--- config.mk ---
export PLATFORM = ihp-sg13g2
export DESIGN_NAME = lsd_seq_ctrl_flat
export DESIGN_NICKNAME = d
export VERILOG_FILES = /design/src/rtl/lsd_seq_ctrl_pkg.sv /design/src/rtl/lsd_seq_ctrl_if.sv /design/src/rtl/lsd_seq_ctrl_dec24.sv /design/src/rtl/lsd_seq_ctrl.sv /design/src/flat_wrapper.sv
export SDC_FILE = /design/constraint.sdc
export NUM_CORES = 1
export LEC_CHECK = 0
export ABC_AREA = 0
export BUFFER_PORTS_ARGS = -buffer_cell sg13g2_buf_1
export CAP_MARGIN = 20
export CORE_UTILIZATION = 45
export CTS_BUF_LIST = sg13g2_buf_4
export CTS_CLUSTER_SIZE = 7
export DETAILED_ROUTE_END_ITERATION = 6
export PLACE_DENSITY = 0.67
export SLEW_MARGIN = 20
export SYNTH_ARGS = -nofsm -noshare
export SYNTH_HDL_FRONTEND = slang
export SYNTH_SLANG_ARGS = --single-unit
--- constraint.sdc ---
create_clock -name clock -period 1.8 [get_ports clock]
set_input_delay 0.18 -clock clock [delete_from_list [all_inputs] [get_ports clock]]
set_output_delay 0.18 -clock clock [all_outputs]
set_load 0.03 [all_outputs]
--- src/rtl/lsd_seq_ctrl_pkg.sv ---
// rtl/lsd_seq_ctrl_pkg.sv - shared types and defaults for the LSD fetch/execute sequencer
// Purpose: sequencer state encoding, instruction field layout and default opcodes.
// Ports: none (package).
package lsd_seq_ctrl_pkg;

  typedef enum logic [2:0] {
    ST_IDLE      = 3'd0,
    ST_FETCH     = 3'd1,
    ST_EXEC      = 3'd2,
    ST_STEP_WAIT = 3'd3,
    ST_HALTED    = 3'd4
  } state_t;

  // Instruction byte: OPR=[7:5], SEL=[4:2], CE=[1:0]; a jump reuses {SEL,CE} as its target.
  typedef struct packed {
    logic [2:0] opr;
    logic [2:0] sel;
    logic [1:0] ce;
  } instr_t;

  localparam int         AW_DEFAULT        = 5;
  localparam int         LAST_ADDR_DEFAULT = 31;
  localparam logic [2:0] JMP_OPR_DEFAULT   = 3'b101;
  localparam logic [2:0] X_SEL_DEFAULT     = 3'b100;
  localparam int         CNT_W_DEFAULT     = 16;

  function automatic logic [4:0] jump_target(input instr_t ir);
    return {ir.sel, ir.ce};
  endfunction

endpackage

--- src/rtl/lsd_seq_ctrl_if.sv ---
// rtl/lsd_seq_ctrl_if.sv - sequencer <-> datapath/ROM/X-source bus
// Purpose: bundles ROM access, ALU/B-mux control, write enables and the X handshake.
// Ports (master = sequencer):
//   out rom_addr, opr, sel, en_a, en_r1, en_r2, en_r3, en_flags, x_ready
//   in  rom_data, flag_z, x_valid
interface lsd_seq_ctrl_if #(
  parameter int AW = 5
);
  logic [AW-1:0] rom_addr;
  logic [7:0]    rom_data;
  logic [2:0]    opr;
  logic [2:0]    sel;
  logic          en_a;
  logic          en_r1;
  logic          en_r2;
  logic          en_r3;
  logic          en_flags;
  logic          flag_z;
  logic          x_valid;
  logic          x_ready;

  modport master (
    output rom_addr, opr, sel, en_a, en_r1, en_r2, en_r3, en_flags, x_ready,
    input  rom_data, flag_z, x_valid
  );

  modport slave (
    input  rom_addr, opr, sel, en_a, en_r1, en_r2, en_r3, en_flags, x_ready,
    output rom_data, flag_z, x_valid
  );
endinterface

--- src/rtl/lsd_seq_ctrl_dec24.sv ---
// rtl/lsd_seq_ctrl_dec24.sv - 2-to-4 one-hot decoder with enable
// Purpose: turns the CE field into one register write enable.
// Ports: en (in), code[1:0] (in), y[3:0] (out, one-hot or zero).
module lsd_seq_ctrl_dec24 (
  input  logic       en,
  input  logic [1:0] code,
  output logic [3:0] y
);
  always_comb begin
    y = '0;
    if (en) y[code] = 1'b1;
  end
endmodule

--- src/rtl/lsd_seq_ctrl.sv ---
// rtl/lsd_seq_ctrl.sv - multi-cycle fetch/execute sequencer for the LSD datapath
// Purpose: owns PC, IR and retired-instruction counter; runs FETCH/EXEC with
//   start/stop/single-step control and stalls EXEC until operand X is valid.
// Ports:
//   clock, reset (sync, active-high)
//   start, stop, step (pulses), run_mode (1=free run, 0=single step)
//   bus (master): ROM address/data, opr/sel, write enables, flag_z, X handshake
//   busy, halted, instr_cnt (status)
module lsd_seq_ctrl
  import lsd_seq_ctrl_pkg::*;
#(
  parameter int         AW        = AW_DEFAULT,
  parameter int         LAST_ADDR = LAST_ADDR_DEFAULT,
  parameter logic [2:0] JMP_OPR   = JMP_OPR_DEFAULT,
  parameter logic [2:0] X_SEL     = X_SEL_DEFAULT,
  parameter int         CNT_W     = CNT_W_DEFAULT
) (
  input  logic             clock,
  input  logic             reset,
  input  logic             start,
  input  logic             stop,
  input  logic             run_mode,
  input  logic             step,
  lsd_seq_ctrl_if.master   bus,
  output logic             busy,
  output logic             halted,
  output logic [CNT_W-1:0] instr_cnt
);

  state_t        state;
  logic [AW-1:0] pc;
  instr_t        ir;
  logic          stop_pend;

  logic          is_jump;
  logic          uses_x;
  logic          retire;
  logic          exec_en;
  logic [AW-1:0] pc_next;
  logic [3:0]    ce_onehot;

  assign is_jump = (ir.opr == JMP_OPR);
  assign uses_x  = (ir.sel == X_SEL);

  // EXEC retires unless a non-jump reads X before it is valid. Reset masks the
  // retire so an aborted instruction never writes the datapath.
  assign retire  = (state == ST_EXEC) && !reset && (is_jump || !uses_x || bus.x_valid);
  assign exec_en = retire && !is_jump;

  assign pc_next = (is_jump && !bus.flag_z) ? AW'(jump_target(ir)) : pc + AW'(1);

  lsd_seq_ctrl_dec24 u_ce_dec (
    .en   (exec_en),
    .code (ir.ce),
    .y    (ce_onehot)
  );

  assign bus.rom_addr = pc;
  assign bus.opr      = ir.opr;
  assign bus.sel      = ir.sel;
  assign bus.en_a     = ce_onehot[0];
  assign bus.en_r1    = ce_onehot[1];
  assign bus.en_r2    = ce_onehot[2];
  assign bus.en_r3    = ce_onehot[3];
  assign bus.en_flags = exec_en;
  assign bus.x_ready  = exec_en && uses_x;

  assign busy   = (state == ST_FETCH) || (state == ST_EXEC) || (state == ST_STEP_WAIT);
  assign halted = (state == ST_HALTED);

  always_ff @(posedge clock) begin
    if (reset) begin
      state     <= ST_IDLE;
      pc        <= '0;
      ir        <= '0;
      instr_cnt <= '0;
      stop_pend <= 1'b0;
    end else begin
      case (state)
        ST_IDLE, ST_HALTED: begin
          if (start) begin
            state     <= ST_FETCH;
            pc        <= '0;
            instr_cnt <= '0;
            stop_pend <= 1'b0;
          end
        end

        ST_FETCH: begin
          ir    <= instr_t'(bus.rom_data);
          state <= ST_EXEC;
          if (stop) stop_pend <= 1'b1;
        end

        ST_EXEC: begin
          if (stop) stop_pend <= 1'b1;
          if (retire) begin
            pc <= pc_next;
            if (instr_cnt != '1) instr_cnt <= instr_cnt + CNT_W'(1);
            // Halt test uses the PC of the instruction just executed.
            if (stop_pend || stop || (pc == AW'(LAST_ADDR))) state <= ST_HALTED;
            else if (run_mode)                                state <= ST_FETCH;
            else                                              state <= ST_STEP_WAIT;
          end
        end

        ST_STEP_WAIT: begin
          if (stop)      state <= ST_HALTED;
          else if (step) state <= ST_FETCH;
        end

        default: state <= ST_IDLE;
      endcase
    end
  end

endmodule

--- src/flat_wrapper.sv ---
// flat-port wrapper written by rule: the top's interface ports become plain ports
module lsd_seq_ctrl_flat import lsd_seq_ctrl_pkg::*;
#(
  parameter int         AW        = AW_DEFAULT,
  parameter int         LAST_ADDR = LAST_ADDR_DEFAULT,
  parameter logic [2:0] JMP_OPR   = JMP_OPR_DEFAULT,
  parameter logic [2:0] X_SEL     = X_SEL_DEFAULT,
  parameter int         CNT_W     = CNT_W_DEFAULT
)
  (clock, reset, start, stop, run_mode, step, busy, halted, instr_cnt, bus_rom_addr, bus_opr, bus_sel, bus_en_a, bus_en_r1, bus_en_r2, bus_en_r3, bus_en_flags, bus_x_ready, bus_rom_data, bus_flag_z, bus_x_valid);
  lsd_seq_ctrl_if #(.AW(AW)) bus_i ();
  input  logic clock;
  input  logic reset;
  input  logic start;
  input  logic stop;
  input  logic run_mode;
  input  logic step;
  output logic busy;
  output logic halted;
  output logic [CNT_W-1:0] instr_cnt;
  output wire logic [$bits(bus_i.rom_addr)-1:0] bus_rom_addr;
  output wire logic [$bits(bus_i.opr)-1:0] bus_opr;
  output wire logic [$bits(bus_i.sel)-1:0] bus_sel;
  output wire logic [$bits(bus_i.en_a)-1:0] bus_en_a;
  output wire logic [$bits(bus_i.en_r1)-1:0] bus_en_r1;
  output wire logic [$bits(bus_i.en_r2)-1:0] bus_en_r2;
  output wire logic [$bits(bus_i.en_r3)-1:0] bus_en_r3;
  output wire logic [$bits(bus_i.en_flags)-1:0] bus_en_flags;
  output wire logic [$bits(bus_i.x_ready)-1:0] bus_x_ready;
  input wire logic [$bits(bus_i.rom_data)-1:0] bus_rom_data;
  input wire logic [$bits(bus_i.flag_z)-1:0] bus_flag_z;
  input wire logic [$bits(bus_i.x_valid)-1:0] bus_x_valid;
  assign bus_rom_addr = bus_i.rom_addr;
  assign bus_opr = bus_i.opr;
  assign bus_sel = bus_i.sel;
  assign bus_en_a = bus_i.en_a;
  assign bus_en_r1 = bus_i.en_r1;
  assign bus_en_r2 = bus_i.en_r2;
  assign bus_en_r3 = bus_i.en_r3;
  assign bus_en_flags = bus_i.en_flags;
  assign bus_x_ready = bus_i.x_ready;
  assign bus_i.rom_data = bus_rom_data;
  assign bus_i.flag_z = bus_flag_z;
  assign bus_i.x_valid = bus_x_valid;
  lsd_seq_ctrl #(.AW(AW), .LAST_ADDR(LAST_ADDR), .JMP_OPR(JMP_OPR), .X_SEL(X_SEL), .CNT_W(CNT_W)) u_core (.clock(clock), .reset(reset), .start(start), .stop(stop), .run_mode(run_mode), .step(step), .bus(bus_i), .busy(busy), .halted(halted), .instr_cnt(instr_cnt));
endmodule
After elaboration in Yosys (flattened, before gate mapping)
Cells that the tools add are included.
- register bits: 33
- bits of input ports: 16
- output and inout bits: 35
- logic and storage cells: 70
- add/sub/neg operators: 2
- order comparisons: 2
- eq/ne operators: 13
- multiplexer cells: 21
- reduce and logical (&&, ||, !) cells: 25
- operators with widths (cell ; number):
    $mux W16 ; 3
    $pmux W16 S2 ; 1
    $add A16 B1 Y16 const B ; 1
    $ne A16 B16 Y1 const B ; 1
    $mux W3 ; 5
    $mux W5 ; 3
    $pmux W3 S4 ; 1
    $pmux W5 S2 ; 1
    $eq A3 B3 Y1 const B ; 3
    $reduce_and A3 Y1 ; 3
    $eq A3 B2 Y1 const B ; 2
    $logic_and A1 B1 Y1 ; 6
    $logic_or A1 B1 Y1 ; 6
    $add A5 B1 Y5 const B ; 1
    $eq A5 B5 Y1 const B ; 1
    $logic_not A1 Y1 ; 4
    $mux W4 ; 1
    $ne A2 B1 Y1 const B ; 2
    $ne A2 B2 Y1 const B ; 2
    $reduce_and A4 Y1 ; 1
    $reduce_bool A2 Y1 ; 2
    $reduce_or A2 Y1 ; 2
    $eq A3 B1 Y1 const B ; 1
    $logic_not A3 Y1 ; 1
    other kinds (7) ; 9

Longest topological paths before layout
Gate-level depths: netlist (run 1).
- word-level depth: 7
- gate-level depth with buffers: 7
- mapped depth without buffers: 6

By module
From an unflattened synthesis (run 1), not the netlist that was laid out.
- cell total of the unflattened synthesis: 251
- area total of the unflattened synthesis: 3646.7 um2
- by module, submodules not included (module ; instances ; cells an instance ; area an instance (um2) ; sequential area each (um2)):
    lsd_seq_ctrl ; 1 ; 245 ; 3585.0 ; 1616.6
    lsd_seq_ctrl_dec24 ; 1 ; 6 ; 61.7 ; 0.0

Worst setup path before layout (run 1)
OpenSTA, ideal clock, no wires.
- path type: reg-to-reg
- start: register u_core.instr_cnt[9]
- end: register u_core.instr_cnt[9]
- setup time: 0.130 ns
- arrival: 1.292 ns
- required time: 1.670 ns
- slack: 0.378 ns
- stages on the path, launching flop included: 7
- buffers on the path: 0
- clock period less this slack: 1.422 ns
- cells stage by stage: dfrbpq_1 -> nand4_1 -> nor4_2 -> nand2_2 -> o21ai_1 -> o21ai_1 -> o21ai_1
- longest elaborated chain between the ends: 4
- elaborated cells on any way between the ends: 7
- those cells by class: 1 x add/sub; 2 x eq/ne; 3 x mux; 1 x reduce/logical
- RTL lines (element ; RTL line ; text):
    start: declaration ; lsd_seq_ctrl.sv:27 ; output logic [CNT_W-1:0] instr_cnt
    start signal: assignment ; lsd_seq_ctrl.sv:99 ; if (instr_cnt != '1) instr_cnt <= instr_cnt + CNT_W'(1);
    $add A16 B1 Y16 ; lsd_seq_ctrl.sv:99 ;
    $mux W16 ; lsd_seq_ctrl.sv:99 ;
    $mux W16 ; lsd_seq_ctrl.sv:97 ; if (retire) begin
    $pmux W16 S2 ; lsd_seq_ctrl.sv:79 ; case (state)
Several ways; a longest one is shown, not always the timed one. The select of a mux whose other input is x is not followed.
A chain may end at the register's enable or synchronous reset.

Worst setup path after layout (run 1)
- start: register u_core.state[1]
- end: output port bus_en_r2
- longest elaborated chain between the ends: 5
- RTL lines (element ; RTL line ; text):
    start: declaration ; lsd_seq_ctrl.sv:30 ; state_t state;
    start signal: assignment ; lsd_seq_ctrl.sv:73 ; state <= ST_IDLE;
    start signal: assignment ; lsd_seq_ctrl.sv:82 ; state <= ST_FETCH;
    start signal: assignment ; lsd_seq_ctrl.sv:91 ; state <= ST_EXEC;
    $eq A3 B2 Y1 ; lsd_seq_ctrl.sv:47 ; assign retire = (state == ST_EXEC) && !reset && (is_jump || !uses_x || bus.x_valid);
    $logic_and A1 B1 Y1 (2 in a row) ; lsd_seq_ctrl.sv:47 ;
    $logic_and A1 B1 Y1 ; lsd_seq_ctrl.sv:48 ; assign exec_en = retire && !is_jump;
    $mux W4 ; lsd_seq_ctrl_dec24.sv:11 ; if (en) y[code] = 1'b1;
    end: declaration ; flat_wrapper.sv:26 ; output wire logic [$bits(bus_i.en_r2)-1:0] bus_en_r2;
Every way passes these cells.

==> reports/results.tsv, run 1 <==
metric	value	unit
combinational share of power	8.9	%
Total Routed Length	7010	um
crit-path leading delay family	simple AND/OR/NAND/NOR gates	
status	finished, final reports clean	
PwrDens	373	nW/um^2
starting density of the core	47.6	%
routed len/inst	20.9	um
CP max stage cell	dfrbpq_1	
fmax	633	MHz
die width	122	um
worst reg2reg startpoint	u_core.instr_cnt[9]$_SDFFE_PP0P_	
peak per-stage delay on the critical path	0.23	ns
# H-tree levels	3	
min Tclk post-route	1.58	ns
crit path DAT	1.40	ns
Area growth syn-to-layout	21.1	%
reg2reg setup slack	0.28	ns
grt ovf	0	
tap cells	0	
mean post-synth cell area	14.2	um^2
area leader, netlist	dfrbpq_1	
HP Start	bus_rom_data[3]	
Die Span Y	122	um
sw power	298	uW
Yosys Warn Count	1	
endpoints failing hold	0	
setup bufs post-CTS	0	
Total GRT Usage	6.66	%
# resized after CTS	0	
Finished Core Util	57.7	%
Slew Limit Fails	0	
CP Cell Sequence	nor2b_1 -> nand2_1 -> nor2_1 -> nand2_1 -> nor3_1 -> buf_1	
CTS Buf Count	9	
hold slack	0.115	ns
post-route design area	4170	um^2
pins over their fanout limit	0	
crit-path max FO	6	
placed wire-length estimate	5540	um
fin worst setup slack	0.221	ns
Sequential Power Share	66.5	%
RSZ-0062 raised after global routing	no	
share of power burned in the clock network	24.5	%
Cell Int Power	1.26	mW
global-route wire length before repair	11400	um
clk sink count	33	
via count	1814	
Top FF cell, synth	dfrbpq_1	
r2r worst-path depth	6	
largest net degree at the start of global routing	9	
number of port buffers	50	
latest clock arrival within the worst-skew pair	0.23	ns
largest cells by area after synthesis	dfrbpq_1 (47%), a21oi_1 (9.0%), o21ai_1 (8.4%), nand2_1 (7.0%), nor2_1 (4.2%)	
max cap viols	0	
Max Root-Sink Buffers	2	
switching share of power	19.2	%
worst rel slew slack	79.8	%
Hold Buf Count CTS	0	
crit end category	output pin	
Netlist cell types	26	
layout cell share with drive strength beyond 1	3.58	%
DR iter-0 viols	94	
Buffers & Inverters on Critical Path	1	
Leak Pwr	195	nW
layout net count	346	
hold depth	3	
final setup TNS	0	ns
vias in the first global route	1875	
reg2reg end	u_core.instr_cnt[11]$_SDFFE_PP0P_	
Non-Filler Instances	335	
kind of critical path	flop to output pin	
Setup WS pre-CTS	0.305	ns
top-count cell post-synth	a21oi_1	
detailed-route DRC error count	0	
drt pass-1 iters	4	
Yosys reg bits	33	
CTS Root Cell	buf_4	
Placement Cell Area	4000	um^2
sequential area share after synthesis	47.0	%
peak supply drop	0.00317	V
Reg clk slew, reported paths	0.04	ns
antenna cells	0	
core area	7220	um^2
worst hold path class	input pin to flop	
DRT antenna net count	0	
crit share post-route	87.7	%
# fillers	454	
Hold Crit Endpoint	u_core.bus.sel[1]$_SDFFE_PP0P_	
skew final	0.00539	ns
cell area after synthesis	3440	um^2
gpl congestion	0.499	
Synth Instances	242	
most frequent cells after synthesis	a21oi_1 (34), dfrbpq_1 (33), nand2_1 (33)	
worst slew pin tran	0.505	ns
Die ar.	15000	um^2
# placed instances	319	
CP required	1.62	ns
CTS tree	built	
CP Launch Type	flop	
row count	22	
post-route total power	1.55	mW
top cell type's share of synthesized area	47.0	%
Vias per Instance	5.41	
initial antenna violation count	0	
# setup viols final	0	
Ports	51	
cell mode on critical path	nand2_1	
[metal layers]
layer   up-vias  GRT usage (%)  wire, um
Metal1     1011              -         -
Metal3       27           11.0      3220
Metal5        -              0         0
Metal2      776           16.4      3700
Metal4        0              0        85
[registers in the layout, indices dropped and copies added, names as in the netlist]
register / flops
u_core.instr_cnt: 16
u_core.state: 3
u_core.bus.opr: 3
u_core.ir: 2
u_core.bus.rom_addr: 5
u_core.stop_pend: 1
u_core.bus.sel: 3
[power groups by stage]
stage / Sequential (mW) / Combinational [mW] / Clock [mW]
2_1_floorplan: 1.05 / 0.0920 / 0
3_3_place_gp: 1.05 / 0.137 / 0
3_5_place_dp: 1.05 / 0.137 / 0
4_1_cts: 1.03 / 0.137 / 0.393
5_1_grt: 1.04 / 0.156 / 0.421
6_report: 1.03 / 0.138 / 0.381
[how the worst max path moves through the flow]
stage                                     start                           endpoint  slack, ns  depth (start not counted)
2_1_floorplan  u_core.instr_cnt[9]$_SDFFE_PP0P_   u_core.instr_cnt[9]$_SDFFE_PP0P_       0.38                          6
3_3_place_gp   u_core.instr_cnt[9]$_SDFFE_PP0P_   u_core.instr_cnt[9]$_SDFFE_PP0P_       0.28                          6
3_5_place_dp   u_core.instr_cnt[9]$_SDFFE_PP0P_  u_core.instr_cnt[11]$_SDFFE_PP0P_       0.31                          6
4_1_cts          u_core.bus.opr[1]$_SDFFE_PP0P_                          bus_en_r2       0.21                          6
5_1_grt            u_core.state[1]$_SDFFE_PP0P_                          bus_en_r1       0.04                          6
6_report           u_core.state[1]$_SDFFE_PP0P_                          bus_en_r2       0.22                          6
[worst min-delay path: stages]
cell and delay [ns]:
buf_1 0.05, nand2_1 0.03, a21oi_1 0.05
[cells by family (layout without fill, tap and decap cells)]
family / after synthesis / after routing / share of synthesized area, %
AO/OA/AOI/OAI: 73 / 73 / 20.0
AND/OR/NAND/NOR: 114 / 114 / 28.8
flip-flops: 33 / 33 / 47.0
buffers and inverters: 21 / 82 / 4.06
other: 1 / 33 / 0.211
[placed cells by master, fill, tap and decap left out, types with 9 or more instances in the layout]
cell / n
tiehi: 33
inv_1: 15
nand2_1: 33
o21ai_1: 32
nand2b_1: 10
nor2_1: 20
nand3_1: 11
dfrbpq_1: 33
buf_1: 58
a21oi_1: 34
buf_4: 9
nor3_1: 12
[area by class of cell]
type,instances,area [um^2],area share (%)
clock buffers,9,131,3.13
tie cells,33,240,5.75
multi-input cells,187,1680,40.3
clock inverters,7,38.1,0.914
inverters,8,43.5,1.04
flip-flops and latches,33,1620,38.8
repair buffers,58,421,10.1
No activity file was read; power rests on OpenSTA's default activity.
==> inputs of run 2 (changes only) <==
--- a/config.mk
+++ b/config.mk
@@ -8,6 +8,7 @@
 export ABC_AREA = 0
 export BUFFER_PORTS_ARGS = -buffer_cell sg13g2_buf_1
 export CAP_MARGIN = 20
+export CORE_MARGIN = 17
 export CORE_UTILIZATION = 45
 export CTS_BUF_LIST = sg13g2_buf_4
 export CTS_CLUSTER_SIZE = 7
==> constraint.sdc (replaced) <==
create_clock -name clock -period 2 [get_ports clock]
set_input_delay 0.2 -clock clock [delete_from_list [all_inputs] [get_ports clock]]
set_output_delay 0.2 -clock clock [all_outputs]
set_load 0.03 [all_outputs]
==> reports/results.tsv, run 2 (synthesized netlist as in run 1, its figures left out) <==
metric	value	unit
kind of critical path	flop to flop	
Ports	51	
latest clock arrival within the worst-skew pair	0.23	ns
tap cells	0	
DR iter-0 viols	110	
worst hold path class	input pin to flop	
endpoints failing hold	0	
layout net count	344	
worst slew pin tran	0.463	ns
Leak Pwr	198	nW
grt ovf	0	
CTS Root Cell	buf_4	
Vias per Instance	5.51	
Hold Buf Count CTS	0	
setup bufs post-CTS	0	
max reg flops	16	
CP required	2.10	ns
detailed-route DRC error count	0	
Setup WS pre-CTS	0.383	ns
DRT antenna net count	0	
global-route wire length before repair	11300	um
layout cell share with drive strength beyond 1	3.60	%
Biggest register	u_core.instr_cnt	
most frequent cells in the layout	buf_1 (56), a21oi_1 (34), nand2_1 (33), dfrbpq_1 (33), tiehi (33)	
Sequential Power Share	66.7	%
# setup viols final	0	
Area growth syn-to-layout	20.7	%
clk sink count	33	
via count	1834	
number of port buffers	50	
core area	7220	um^2
switching share of power	19.0	%
# placed instances	317	
# H-tree levels	3	
post-route total power	1.39	mW
status	finished, final reports clean	
post-route design area	4150	um^2
gpl congestion	0.495	
CTS Buf Count	9	
starting density of the core	47.6	%
CTS tree	built	
vias in the first global route	1883	
Die Span Y	121	um
CP Launch Type	flop	
Slew Limit Fails	0	
antenna cells	0	
min Tclk post-route	1.64	ns
max cap viols	0	
# fillers	446	
placed wire-length estimate	5530	um
fin worst setup slack	0.360	ns
final setup TNS	0	ns
Cell Int Power	1.13	mW
fmax	610	MHz
Non-Filler Instances	333	
initial antenna violation count	0	
commonest non-fill, non-tap cell in the layout	buf_1	
share of power burned in the clock network	24.4	%
# resized after CTS	0	
row count	22	
drt pass-1 iters	4	
skew final	0.00626	ns
peak supply drop	0.00246	V
crit share post-route	82.0	%
worst rel slew slack	81.5	%
Total GRT Usage	6.97	%
Total Routed Length	7010	um
hold slack	0.138	ns
Placement Cell Area	3980	um^2
Die ar.	14800	um^2
Max Root-Sink Buffers	2	
crit-path max FO	7	
routed len/inst	21.1	um
Finished Core Util	57.5	%
combinational share of power	8.9	%
RSZ-0062 raised after global routing	no	
die width	121	um
Reg clk slew, reported paths	0.04	ns
crit path DAT	1.74	ns
PwrDens	336	nW/um^2
pins over their fanout limit	0	
crit end category	flop	
largest net degree at the start of global routing	9	
sw power	265	uW
==> run 2: path summary, 6_finish.rpt <==
path | startpoint | endpoint | slack, ns | cells after the start
hold / removal | bus_rom_data[2] | u_core.bus.sel[0]$_SDFFE_PP0P_ | 0.14 | 3
setup reg to reg | u_core.instr_cnt[9]$_SDFFE_PP0P_ | u_core.instr_cnt[9]$_SDFFE_PP0P_ | 0.36 | 6
hold reg to reg | u_core.stop_pend$_SDFFE_PP0P_ | u_core.stop_pend$_SDFFE_PP0P_ | 0.31 | 2
setup / recovery | u_core.instr_cnt[9]$_SDFFE_PP0P_ | u_core.instr_cnt[9]$_SDFFE_PP0P_ | 0.36 | 6
==> run 2: per-layer routing <==
metal / vias to the layer above / GRT usage (%) / routed length, um
Metal5: - / 0 / 7
Metal4: 2 / 0 / 169
Metal3: 39 / 11.4 / 3180
Metal2: 784 / 17.2 / 3650
Metal1: 1009 / - / -
==> run 2: cell type report <==
type                       instances  area [um^2]  area share (%)
timing repair buffer              56          406            9.79
multi-input combinational        187         1680            40.4
inverter                           8         43.5            1.05
sequential                        33         1620            38.9
tie                               33          240            5.77
clock buffer                       9          131            3.15
clock inverter                     7         38.1           0.917
==> run 2: worst max-delay path, stage by stage (launching register included) <==
cell	delay, ns
dfrbpq_1	0.25
nand4_1	0.26
nor4_2	0.34
nand2_2	0.12
o21ai_1	0.35
o21ai_1	0.14
o21ai_1	0.05
==> run 2: power by group through the flow <==
stage               logic, mW  clock network [mW]  registers [mW]
floorplan              0.0828                   0           0.943
global placement        0.122                   0           0.941
detailed placement      0.123                   0           0.941
CTS                     0.123               0.353           0.930
global route            0.139               0.386           0.932
finish                  0.124               0.340           0.931
